**config.mk**
```make
export PLATFORM = ihp-sg13g2
export DESIGN_NAME = pipeline_stage
export DESIGN_NICKNAME = d
export VERILOG_FILES = /design/src/rtl/pipeline_pkg.sv /design/src/rtl/pipeline_stage_sat_counter.sv /design/src/rtl/pipeline_stage.sv
export SDC_FILE = /design/constraint.sdc
export NUM_CORES = 1
export LEC_CHECK = 0
export BUFFER_PORTS_ARGS = -buffer_cell sg13g2_buf_4
export CAP_MARGIN = 20
export CORE_MARGIN = 20
export CORE_UTILIZATION = 36
export CTS_BUF_LIST = sg13g2_buf_16
export CTS_CLUSTER_DIAMETER = 50
export DETAILED_ROUTE_END_ITERATION = 8
export GPL_ROUTABILITY_DRIVEN = 0
export HOLD_SLACK_MARGIN = 0.08
export PLACE_DENSITY = 0.66
export REMOVE_ABC_BUFFERS = 1
export SLEW_MARGIN = 10
export SYNTH_ARGS = -nofsm -noshare
export SYNTH_HDL_FRONTEND = slang
export SYNTH_SLANG_ARGS = --single-unit
```
**constraint.sdc**
```tcl
create_clock -name clk -period 2.3 [get_ports clk]
set_input_delay 0.23 -clock clk [delete_from_list [all_inputs] [get_ports clk]]
set_output_delay 0.23 -clock clk [all_outputs]
set_load 0.02 [all_outputs]
```
**src/rtl/pipeline_pkg.sv**
```systemverilog
// Shared widths and control-field bit positions for the pipeline stage slice.
package pipeline_pkg;

  localparam int DEF_CTRL_W = 8;
  localparam int DEF_DATA_W = 64;
  localparam int DEF_REG_W  = 5;
  localparam int DEF_CNT_W  = 16;

  localparam int CTRL_REG_WRITE = 0;
  localparam int CTRL_MEM_TO_REG = 1;
  localparam int CTRL_MEM_WRITE = 2;
  localparam int CTRL_UPPER     = 3;
  localparam int CTRL_SYSCALL   = 4;

endpackage

```
**src/rtl/pipeline_stage_sat_counter.sv**
```systemverilog
// Saturating up-counter; clr has priority over inc and the count sticks at all-ones.
module sat_counter #(
  parameter int CNT_W = 16
) (
  input  logic             clk,
  input  logic             clr,
  input  logic             inc,
  output logic [CNT_W-1:0] cnt
);

  logic [CNT_W-1:0] cnt_r;

  // Count qualifying cycles, holding at the maximum value.
  always_ff @(posedge clk) begin
    if (clr) begin
      cnt_r <= {CNT_W{1'b0}};
    end else if (inc && (cnt_r != {CNT_W{1'b1}})) begin
      cnt_r <= cnt_r + {{(CNT_W-1){1'b0}}, 1'b1};
    end else begin
      cnt_r <= cnt_r;
    end
  end

  assign cnt = cnt_r;

endmodule

```
**src/rtl/pipeline_stage.sv**
```systemverilog
// Two-entry skid-buffered pipeline register with flush and a saturating stall counter.
// Every output, including in_ready, comes straight from a flop.
module pipeline_stage
  import pipeline_pkg::*;
#(
  parameter int CTRL_W = DEF_CTRL_W,
  parameter int DATA_W = DEF_DATA_W,
  parameter int REG_W  = DEF_REG_W,
  parameter int CNT_W  = DEF_CNT_W
) (
  input  logic              clk,
  input  logic              rst,
  input  logic              in_valid,
  output logic              in_ready,
  input  logic [CTRL_W-1:0] in_ctrl,
  input  logic [DATA_W-1:0] in_data,
  input  logic [REG_W-1:0]  in_reg,
  input  logic              flush,
  output logic              out_valid,
  input  logic              out_ready,
  output logic [CTRL_W-1:0] out_ctrl,
  output logic [DATA_W-1:0] out_data,
  output logic [REG_W-1:0]  out_reg,
  output logic [1:0]        occupancy,
  output logic [CNT_W-1:0]  stall_cnt
);

  logic              main_valid_r, main_valid_nxt_s;
  logic [CTRL_W-1:0] main_ctrl_r,  main_ctrl_nxt_s;
  logic [DATA_W-1:0] main_data_r,  main_data_nxt_s;
  logic [REG_W-1:0]  main_reg_r,   main_reg_nxt_s;
  logic              skid_valid_r, skid_valid_nxt_s;
  logic [CTRL_W-1:0] skid_ctrl_r,  skid_ctrl_nxt_s;
  logic [DATA_W-1:0] skid_data_r,  skid_data_nxt_s;
  logic [REG_W-1:0]  skid_reg_r,   skid_reg_nxt_s;
  logic              in_ready_r;
  logic [1:0]        occupancy_r;
  logic              accept_s;
  logic              take_s;

  assign accept_s = in_valid & in_ready_r;
  assign take_s   = main_valid_r & out_ready;

  // Next-state of main/skid: flush wins, then refill main from skid or input, else park input in skid.
  always_comb begin
    main_valid_nxt_s = main_valid_r;
    main_ctrl_nxt_s  = main_ctrl_r;
    main_data_nxt_s  = main_data_r;
    main_reg_nxt_s   = main_reg_r;
    skid_valid_nxt_s = skid_valid_r;
    skid_ctrl_nxt_s  = skid_ctrl_r;
    skid_data_nxt_s  = skid_data_r;
    skid_reg_nxt_s   = skid_reg_r;
    if (flush) begin
      main_valid_nxt_s = 1'b0;
      main_ctrl_nxt_s  = {CTRL_W{1'b0}};
      skid_valid_nxt_s = 1'b0;
      skid_ctrl_nxt_s  = {CTRL_W{1'b0}};
    end else if (!main_valid_r || take_s) begin
      if (skid_valid_r) begin
        main_valid_nxt_s = 1'b1;
        main_ctrl_nxt_s  = skid_ctrl_r;
        main_data_nxt_s  = skid_data_r;
        main_reg_nxt_s   = skid_reg_r;
        skid_valid_nxt_s = accept_s;
        skid_ctrl_nxt_s  = accept_s ? in_ctrl : {CTRL_W{1'b0}};
        skid_data_nxt_s  = in_data;
        skid_reg_nxt_s   = in_reg;
      end else if (accept_s) begin
        main_valid_nxt_s = 1'b1;
        main_ctrl_nxt_s  = in_ctrl;
        main_data_nxt_s  = in_data;
        main_reg_nxt_s   = in_reg;
      end else begin
        // A bubble must never carry write enables downstream.
        main_valid_nxt_s = 1'b0;
        main_ctrl_nxt_s  = {CTRL_W{1'b0}};
      end
    end else if (accept_s) begin
      skid_valid_nxt_s = 1'b1;
      skid_ctrl_nxt_s  = in_ctrl;
      skid_data_nxt_s  = in_data;
      skid_reg_nxt_s   = in_reg;
    end else begin
      skid_valid_nxt_s = skid_valid_r;
    end
  end

  // State registers; in_ready and occupancy are precomputed from next state so they stay registered.
  always_ff @(posedge clk) begin
    if (rst) begin
      main_valid_r <= 1'b0;
      main_ctrl_r  <= {CTRL_W{1'b0}};
      main_data_r  <= {DATA_W{1'b0}};
      main_reg_r   <= {REG_W{1'b0}};
      skid_valid_r <= 1'b0;
      skid_ctrl_r  <= {CTRL_W{1'b0}};
      skid_data_r  <= {DATA_W{1'b0}};
      skid_reg_r   <= {REG_W{1'b0}};
      in_ready_r   <= 1'b1;
      occupancy_r  <= 2'd0;
    end else begin
      main_valid_r <= main_valid_nxt_s;
      main_ctrl_r  <= main_ctrl_nxt_s;
      main_data_r  <= main_data_nxt_s;
      main_reg_r   <= main_reg_nxt_s;
      skid_valid_r <= skid_valid_nxt_s;
      skid_ctrl_r  <= skid_ctrl_nxt_s;
      skid_data_r  <= skid_data_nxt_s;
      skid_reg_r   <= skid_reg_nxt_s;
      in_ready_r   <= ~skid_valid_nxt_s;
      occupancy_r  <= {1'b0, main_valid_nxt_s} + {1'b0, skid_valid_nxt_s};
    end
  end

  sat_counter #(.CNT_W(CNT_W)) u_stall_cnt (
    .clk (clk),
    .clr (rst),
    .inc (main_valid_r & ~out_ready),
    .cnt (stall_cnt)
  );

  assign in_ready  = in_ready_r;
  assign out_valid = main_valid_r;
  assign out_ctrl  = main_ctrl_r;
  assign out_data  = main_data_r;
  assign out_reg   = main_reg_r;
  assign occupancy = occupancy_r;

endmodule

```
==> results of run 1 <==
tightest hold or removal path: stages:
cell	delay [ns]
buf_4	0.06
nand3_1	0.03
a21oi_1	0.05
cell usage after synthesis (all sizes together), types with 2 or more instances:
cell / count / area, um2
a22oi: 8 / 86.8
nand3: 73 / 662
o21ai: 79 / 717
dfrbpq: 174 / 8520
or3: 4 / 56.2
a21oi: 86 / 780
nand4: 5 / 54.4
nand2b: 2 / 18.1
inv: 7 / 38.1
nor2b: 11 / 99.8
nor2: 163 / 1180
and2: 4 / 36.3
nand2: 6 / 43.5
buf: 87 / 686
a221oi: 8 / 116
nor4: 3 / 54.4
nor3: 88 / 806
and4: 3 / 43.5
mux2: 74 / 1340
nand3b: 2 / 25.4
worst paths after layout:
kind,from,end,slack [ns]
max,skid_valid_r$_SDFF_PP0_,out_data[60]$_SDFFE_PP0P_,0.77
min reg2reg,skid_data_r[9]$_SDFFE_PP0P_,skid_data_r[9]$_SDFFE_PP0P_,0.31
min,in_data[43],skid_data_r[43]$_SDFFE_PP0P_,0.12
max reg2reg,skid_valid_r$_SDFF_PP0_,out_data[60]$_SDFFE_PP0P_,0.77
cells by family (layout without fill, tap and decap cells):
family / after synthesis / count (layout) / share of synthesized area [%]
multiplexers: 74 / 74 / 8.70
AO/OA/AOI/OAI: 181 / 181 / 11.0
buffers and inverters: 94 / 371 / 4.69
other: 1 / 174 / 0.0470
flip-flops: 174 / 174 / 55.2
XOR/XNOR: 1 / 1 / 0.0941
AND/OR/NAND/NOR: 367 / 367 / 20.2
repair_timing:
| action | 4_1_cts | 5_1_grt |
|---|---|---|
| endpoints found under the hold margin | 2 | 0 |
| hold buffers | 2 | 0 |
| resized for setup | 0 | 0 |
report_power, final:
part	internal, W	switching, W
Sequential	0.00422	0.0000360
Combinational	0.000255	0.000300
Clock	0.00310	0.00118
Total	0.00758	0.00152
routing by layer:
layer	up-vias	routed length [um]	share of wire, %
Metal1	3980	-	-
Metal2	3347	17900	52
Metal3	78	16400	47
Metal4	0	352	1.0
Metal5	-	0	0
metrics by stage:
stage               instances  worst slack (ns)  utilization (%)  cell area [um2]  setup TNS (ns)
floorplan                 978             -1.63                -            16000         -146.55
finish                   1342             0.771             51.7            21800               0
detailed placement       1277             0.770             46.2            19500               0
CTS                      1342             0.756             51.7            21800               0
global placement         1277             0.806             46.2            19500               0
global route             1342             0.629             51.7            21800               0
layout make-up:
class | instances | area (um2) | area share [%]
multi-input cells | 623 | 6180 | 28.3
flip-flops and latches | 174 | 8520 | 39.1
inverters | 7 | 38.1 | 0.175
tie cells | 174 | 1260 | 5.79
clock buffers | 49 | 2220 | 10.2
repair buffers | 301 | 3520 | 16.1
clock inverters | 14 | 76.2 | 0.349
==> impl_metrics.toml, run 1 <==
[status]
status = "complete, but fails checks"
failed_checks = "max-fanout violations"

[synth]
synth_seq_area_share_pct = 55.2
synthesis.instances = 892
ys_seq_elements = 174
synth-main-ff-cell = "dfrbpq_1"
syn_area_um2 = 15400
yosysWarnings = 1
yosysUniqueCellTypes = 31
syn_area_per_cell_um2 = 17.3

[floorplan]
die_y_um = 247
start_util_pct = 36.5
coreArea_um2 = 42200
rows = 54
dieArea_um2 = 61000
num_tap_cells = 0
num_io_pins = 179
fp.dieW_um = 247

[critical_path]
worstSetupStartpointType = "register"
worstSetupEndpointType = "register"
worstPathRequired_ns = 2.46
reg2reg_depth = 7
crit_family = "buffers and inverters"
path_class = "register to register"
cpMaxStageDelayCell = "buf_1"
slowest_delay_ns = 0.25
arrival_ns = 1.69
cp_max_fo = 8
critPathMostFrequentCell = "buf_1"
crit_chain = "buf_1 > buf_1 > buf_1 > buf_1 > mux2_1 > nor2_1 > nor3_1"
cp.depth = 7
path_buf_inv = 4

[timing]
rsz0062_at_grt = "no"
layout_min_cycle_time_ns = 1.53
drv_fanout = 1
worst_hold_slack_ns = 0.125
worstMarginPinSlew_ns = 0.454
fmax_ghz = 0.654
setup_viol = 0
fin_crit_sh_pct = 66.5
finalMaxSlewViolations = 0
skew_ns = 0.00448
final-hold-violation-count = 0
slew_headroom_pct = 81.9

[clocking]
htreeDepth = 5
clk_pin_slew_ns = 0.02
clockBufferDepth = 3
cts-root-buf = "buf_16"
cts_tree = "done"
clock_sinks = 174
cts_buffers = 49
cts_setup_buffers = 0
clk_latency_ns = 0.29

[power]
p_total_w = 0.00910
vdd_drop_max_mv = 6.53
leakage_nw = 1420
power_density_nw_per_um2 = 417

[cells_and_area]
nets = 1412
mostFrequentLayoutCells = "buf_4 (180), dfrbpq_1 (174), tiehi (174)"
num_antenna_cells = 0
syn_to_final_growth_pct = 41.4
final_layout_size_suffix_gt1_share_pct = 18.0
final_common_cell = "buf_4"
fillers = 2404

[route]
firstDrtPassIters = 4
vias = 7405
routedWlPerCell_um = 25.8
drt-total-wl_um = 34600
drcViolationCount = 0
postRouteAntennaNets = 0
viasPerCell = 5.52
drt-initial-drc-count = 311

[grt]
grt.total_usage_pct = 7.51
antenna_found_initial = 0
grt_util_metal2_pct = 17.5
overflow = 0
grt_use_metal4_pct = 0
grt_max_degree = 17
grt_pass1_wl_um = 53800
busiest_layer = "Metal2"
grt_pass1_vias = 7937
grt_use_metal3_pct = 12.9

[job]
maxCapViolCount = 0

[worst_hold_path]
hold_path_class = "input port to register"
hold_path_depth = 3

[place]
hpwl_um = 27300
port_buffers = 178
No activity file was read; power rests on OpenSTA's default activity.
==> inputs of run 2 (changes only) <==
--- a/config.mk
+++ b/config.mk
@@ -14,7 +14,7 @@
 export DETAILED_ROUTE_END_ITERATION = 8
 export GPL_ROUTABILITY_DRIVEN = 0
 export HOLD_SLACK_MARGIN = 0.08
-export PLACE_DENSITY = 0.66
+export PLACE_DENSITY = 0.68
 export REMOVE_ABC_BUFFERS = 1
 export SLEW_MARGIN = 10
 export SYNTH_ARGS = -nofsm -noshare
==> constraint.sdc (replaced) <==
create_clock -name clk -period 1.3 [get_ports clk]
set_input_delay 0.13 -clock clk [delete_from_list [all_inputs] [get_ports clk]]
set_output_delay 0.13 -clock clk [all_outputs]
set_load 0.02 [all_outputs]
==> run 2 against run 1 <==
The flow still finishes with violations (max-fanout violations). Critical path depth shrank 2. Register-to-register slack worse by 0.70 ns. Core utilization rose by 4.2 points. Die area is the same. Hold slack better by 0.054 ns. Sequential power increased by 77%. Count of clock-buffer cells in the layout unchanged. Maximum frequency is 25% higher. Cell count up 7.5%. Wire length up 6.0%. Clock skew increased by 0.012 ns. Combinational power increased by 120%. Largest cell class unchanged. Highest routed layer is now Metal5.
==> impl_metrics.toml, run 2 (synthesis gave the netlist of run 1 again) <==
[power]
vdd_drop_max_mv = 27.9
power_density_nw_per_um2 = 693
leakage_nw = 1360

[floorplan]
start_util_pct = 36.5
num_tap_cells = 0
num_io_pins = 179
dieArea_um2 = 61000
coreArea_um2 = 42200
fp.dieW_um = 247
die_y_um = 247
rows = 54

[timing]
fin_crit_sh_pct = 94.3
setup_slack_ns = 0.0743
slew_headroom_pct = 88.9
layout_min_cycle_time_ns = 1.23
setup_viol = 0
drv_fanout = 1
worstMarginPinSlew_ns = 0.278
setup_tns_ns = 0
fmax_ghz = 0.816
finalMaxSlewViolations = 0
skew_ns = 0.0168
final-hold-violation-count = 0

[clocking]
htreeDepth = 5
cts-root-buf = "buf_16"
clock_sinks = 174
clk_latency_ns = 0.30
clockBufferDepth = 3
clk_pin_slew_ns = 0.02
cts_buffers = 49
cts_tree = "done"

[route]
routedWlPerCell_um = 25.4
wl_metal2_um = 19500
wl_metal4_um = 620
vias = 7767
drcViolationCount = 0
wl_metal3_um = 16500
postRouteAntennaNets = 0
drt-initial-drc-count = 328
firstDrtPassIters = 4
drt-total-wl_um = 36700
viasPerCell = 5.38

[grt]
grt_pass1_vias = 8255
antenna_found_initial = 0
grt_max_degree = 17
grt.total_usage_pct = 7.94
overflow = 0
grt_pass1_wl_um = 56700

[cells_and_area]
mostFrequentLayoutCells = "buf_4 (184), tiehi (174), dfrbpq_1 (173)"
fillers = 2251
final_layout_size_suffix_gt1_share_pct = 20.0
final_common_cell = "buf_4"
syn_to_final_growth_pct = 53.0
nets = 1513
num_antenna_cells = 0
multiInputGateArea_um2 = 6200
layout.area.seq_um2 = 8530

[critical_path]
worstSetupStartpointType = "register"
startpoint = "u_stall_cnt.cnt[8]$_SDFFE_PP0P_"
reg2reg_from = "u_stall_cnt.cnt[8]$_SDFFE_PP0P_"
crit_chain = "nand4_1 > nor4_2 > buf_1 > nor3_2 > mux2_1"
cp.depth = 5
worstPathRequired_ns = 1.47
path_buf_inv = 1
r2r-end = "u_stall_cnt.cnt[3]$_SDFFE_PP0P_"
path_class = "register to register"
cp_max_fo = 8
worstSetupEndpointType = "register"
slowest_delay_ns = 0.28
reg2reg_depth = 5
r2r_slack_ns = 0.07
arrival_ns = 1.40
cpMaxStageDelayCell = "nand4_1"
crit_family = "simple AND/OR/NAND/NOR gates"

[worst_hold_path]
holdPathEnd = "skid_valid_r$_SDFF_PP0_"
hold_start = "in_valid"
hold_path_depth = 5
hold_path_class = "input port to register"

[place]
port_buffers = 178
hpwl_um = 27700
dp_slack_ns = -0.0733

[status]
status = "complete, but fails checks"
failed_checks = "max-fanout violations"

[job]
maxCapViolCount = 0
==> run 2: tightest hold or removal path: stages <==
cell	delay (ns)
buf_4	0.06
nand2_2	0.05
a21oi_1	0.09
a21oi_1	0.06
nor2_1	0.03
==> run 2: final cells by class <==
cell class / instances / share of cell area [%]
Clock buffer: 49 / 9.41
Timing Repair Buffer: 402 / 22.4
Inverter: 7 / 0.161
Clock inverter: 14 / 0.323
Sequential cell: 174 / 36.1
Multi-Input combinational cell: 623 / 26.3
Tie cell: 174 / 5.35
==> run 2: how the worst max path moves through the flow <==
| stage | end |
|---|---|
| 6_report | u_stall_cnt.cnt[3]$_SDFFE_PP0P_ |
| 5_1_grt | skid_data_r[17]$_SDFFE_PP0P_ |
| 4_1_cts | occupancy[1] |
| 3_5_place_dp | out_data[10]$_SDFFE_PP0P_ |
| 3_3_place_gp | out_data[62]$_SDFFE_PP0P_ |
| 2_1_floorplan | out_data[0]$_SDFFE_PP0P_ |
==> run 2: repair_timing <==
item | in CTS | in global routing
setup endpoints to repair | 10 | 78
setup buffers | 0 | 1
hold endpoints to repair | 79 | 0
pin swaps | 0 | 1
hold buffers | 78 | 0
gates resized for setup | 3 | 17
==> run 2: metal layers <==
| metal | track usage (%) | vias to the layer above | share of wire, % |
|---|---|---|---|
| Metal5 | 0 | - | 0.044 |
| Metal4 | 0.0357 | 5 | 1.7 |
| Metal3 | 12.9 | 111 | 45 |
| Metal2 | 19.6 | 3461 | 53 |
| Metal1 | - | 4190 | - |
==> run 2: report_power, final <==
part           switching [W]  internal [W]  total, W
Sequential         0.0000655       0.00747   0.00754
Clock                0.00213       0.00549   0.00762
Combinational       0.000582      0.000627   0.00121
Total                0.00278        0.0136    0.0164
==> run 2: per-stage QoR <==
| stage | util (%) | power, W | hold slack [ns] | cell area, um2 | cells |
|---|---|---|---|---|---|
| after floorplan | - | 0.00802 | 0.183 | 16000 | 978 |
| after global placement | 47.2 | 0.00862 | 0.293 | 19900 | 1300 |
| after detailed placement | 47.3 | 0.00863 | 0.299 | 20000 | 1301 |
| after CTS | 55.7 | 0.0164 | 0.161 | 23500 | 1442 |
| after global routing | 55.9 | 0.0168 | 0.139 | 23600 | 1443 |
| final | 55.9 | 0.0164 | 0.179 | 23600 | 1443 |
==> inputs of run 3 (changes only) <==
--- a/config.mk
+++ b/config.mk
@@ -5,6 +5,7 @@
 export SDC_FILE = /design/constraint.sdc
 export NUM_CORES = 1
 export LEC_CHECK = 0
+export ABC_AREA = 1
 export BUFFER_PORTS_ARGS = -buffer_cell sg13g2_buf_4
 export CAP_MARGIN = 20
 export CORE_MARGIN = 20
==> run 3 against run 2 <==
The run ends with max-fanout violations, negative setup slack unresolved. Hold slack worse by 0.082 ns. Flip-flop and latch count unchanged. Combinational power shrank 7%. Sequential share of layout area is 0.52 points higher. Register-to-register slack got worse by 0.22 ns. Critical endpoint is now u_stall_cnt.cnt[5]$_SDFFE_PP0P_. Largest cell class unchanged.
==> impl_metrics.toml, run 3 <==
[place]
port_buffers = 178
hpwl_um = 24500
place_area_um2 = 19500

[cells_and_area]
nets = 1613
final_common_cell = "o21ai_1"
finish.utilization_pct = 57.2
num_antenna_cells = 0
postLayoutCellArea_um2 = 23300
mostFrequentLayoutCells = "o21ai_1 (208), buf_4 (195), tiehi (174)"
syn_to_final_growth_pct = 56.6
final_layout_size_suffix_gt1_share_pct = 19.6

[timing]
setup_slack_ns = -0.145
fin_crit_sh_pct = 111
drv_fanout = 1
skew_ns = 0.0212
fmax_ghz = 0.692
slew_headroom_pct = 87.7
rsz0062_at_grt = "yes"
final-hold-violation-count = 0
worstMarginPinSlew_ns = 0.307
layout_min_cycle_time_ns = 1.45
setup_viol = 16
finalMaxSlewViolations = 0
setup_tns_ns = -1.86

[grt]
grt_max_degree = 17
antenna_found_initial = 0
grt_pass1_wl_um = 51700
grt.total_usage_pct = 7.44
overflow = 0
grt_pass1_vias = 8012

[synth]
yosysUniqueCellTypes = 20
synth_area_leaders = "dfrbpq_1 (57%), o21ai_1 (13%), a21oi_1 (11%)"
synth-main-ff-cell = "dfrbpq_1"
synthesis.instances = 964
ys_seq_elements = 174
syn_area_um2 = 14900
yosysWarnings = 1
synth_most_common_cell = "o21ai_1"
syn_area_per_cell_um2 = 15.4
synth_top_area_share_pct = 57.3
synthTopCellsByCount = "o21ai_1 (208), a21oi_1 (174), dfrbpq_1 (174)"
synth_seq_area_share_pct = 57.3
yosysTopAreaCell = "dfrbpq_1"

[power]
leakage_nw = 1280
power_density_nw_per_um2 = 700
vdd_drop_max_mv = 13.2

[critical_path]
arrival_ns = 1.60
path_class = "register to register"
cp_max_fo = 6
worstSetupStartpointType = "register"
worstSetupEndpointType = "register"
worstPathRequired_ns = 1.46

[clocking]
clockBufferDepth = 3
cts_buffers = 49
clk_pin_slew_ns = 0.02
cts_tree = "done"
cts-root-buf = "buf_16"
htreeDepth = 5
clk_latency_ns = 0.30
clock_sinks = 174

[job]
maxCapViolCount = 0

[route]
drcViolationCount = 0
routedWlPerCell_um = 21.3
viasPerCell = 5.02
firstDrtPassIters = 4
drt-total-wl_um = 32900
postRouteAntennaNets = 0
vias = 7744
drt-initial-drc-count = 348

[floorplan]
num_tap_cells = 0
start_util_pct = 36.5
num_io_pins = 179
fp.dieW_um = 243
coreArea_um2 = 40700
dieArea_um2 = 59200
rows = 53
die_y_um = 243

[status]
status = "complete, but fails checks"
failed_checks = "max-fanout violations, negative setup slack"

[worst_hold_path]
hold_path_class = "input port to register"
## run 3: cell types whose count changed after synthesis, sizes merged, moves of 74 or more
cell,previous run,this run
nand2,6,104
inv,7,159
nor2,163,18
nor3,88,5
o21ai,79,208
a21oi,86,174
mux2,74,0
## run 3: final cells by class
cell class,count,area [um2]
clock inverter,14,76.2
multi-input combinational,559,5020
clock buffer,49,2220
fill,2161,17400
tie,174,1260
inverter,159,869
sequential,174,8530
timing repair buffer,414,5300
## run 3: power breakdown
| group | internal [W] | switching (W) |
|---|---|---|
| Clock | 0.00549 | 0.00210 |
| Combinational | 0.000557 | 0.000564 |
| Sequential | 0.00752 | 0.0000652 |
## run 3: path summary, 6_finish.rpt
| kind | end | from | depth (start not counted) | slack [ns] |
|---|---|---|---|---|
| max reg2reg | u_stall_cnt.cnt[5]$_SDFFE_PP0P_ | u_stall_cnt.cnt[1]$_SDFFE_PP0P_ | 12 | -0.15 |
| max | u_stall_cnt.cnt[5]$_SDFFE_PP0P_ | u_stall_cnt.cnt[1]$_SDFFE_PP0P_ | 12 | -0.15 |
| min | skid_data_r[7]$_SDFFE_PP0P_ | in_data[7] | 3 | 0.1 |
| min reg2reg | out_data[28]$_SDFFE_PP0P_ | out_data[28]$_SDFFE_PP0P_ | 2 | 0.28 |
## run 3: metal layers
layer / share of wire [%] / track usage [%] / up-vias / wire (um)
Metal3: 41 / 11.1 / 108 / 13500
Metal2: 57 / 19.4 / 3365 / 18800
Metal5: 0 / 0 / - / 0
Metal4: 1.7 / 0.179 / 0 / 574
Metal1: - / - / 4271 / -
## run 3: cell families after synthesis
kind of cell | after synthesis | synth area share, %
simple gates | 163 | 8.73
buf+inv | 230 | 9.39
other cells | 1 | 0.0488
xor+xnor | 7 | 0.683
flops | 174 | 57.3
compound gates | 389 | 23.8
## run 3: stage by stage
step           std cells  hold WS [ns]  setup WS [ns]  total power (W)
6_report            1543        0.0969         -0.145           0.0163
5_1_grt             1543        0.0822         -0.296           0.0168
4_1_cts             1540        0.0860        -0.0952           0.0164
3_5_place_dp        1390         0.283        -0.0994          0.00859
3_3_place_gp        1390         0.278        -0.0401          0.00857
2_1_floorplan       1066         0.183          -2.41          0.00812
## run 3: timing repair
| action | in CTS | in global routing |
|---|---|---|
| hold buffers | 77 | 0 |
| pin swaps | 3 | 1 |
| setup buffers | 12 | 3 |
| gates resized for setup | 17 | 15 |
| endpoints found under the setup margin | 47 | 60 |
| endpoints found under the hold margin | 84 | 0 |
## run 3: critical path, stage by stage (launching register included)
cell	delay, ns
dfrbpq_2	0.18
nand2_2	0.06
nor3_2	0.09
nand4_1	0.16
nor3_2	0.11
nand3_1	0.14
nor3_2	0.11
nand3_1	0.09
buf_4	0.11
nand2_2	0.06
buf_8	0.09
nand2_2	0.05
a21oi_2	0.07
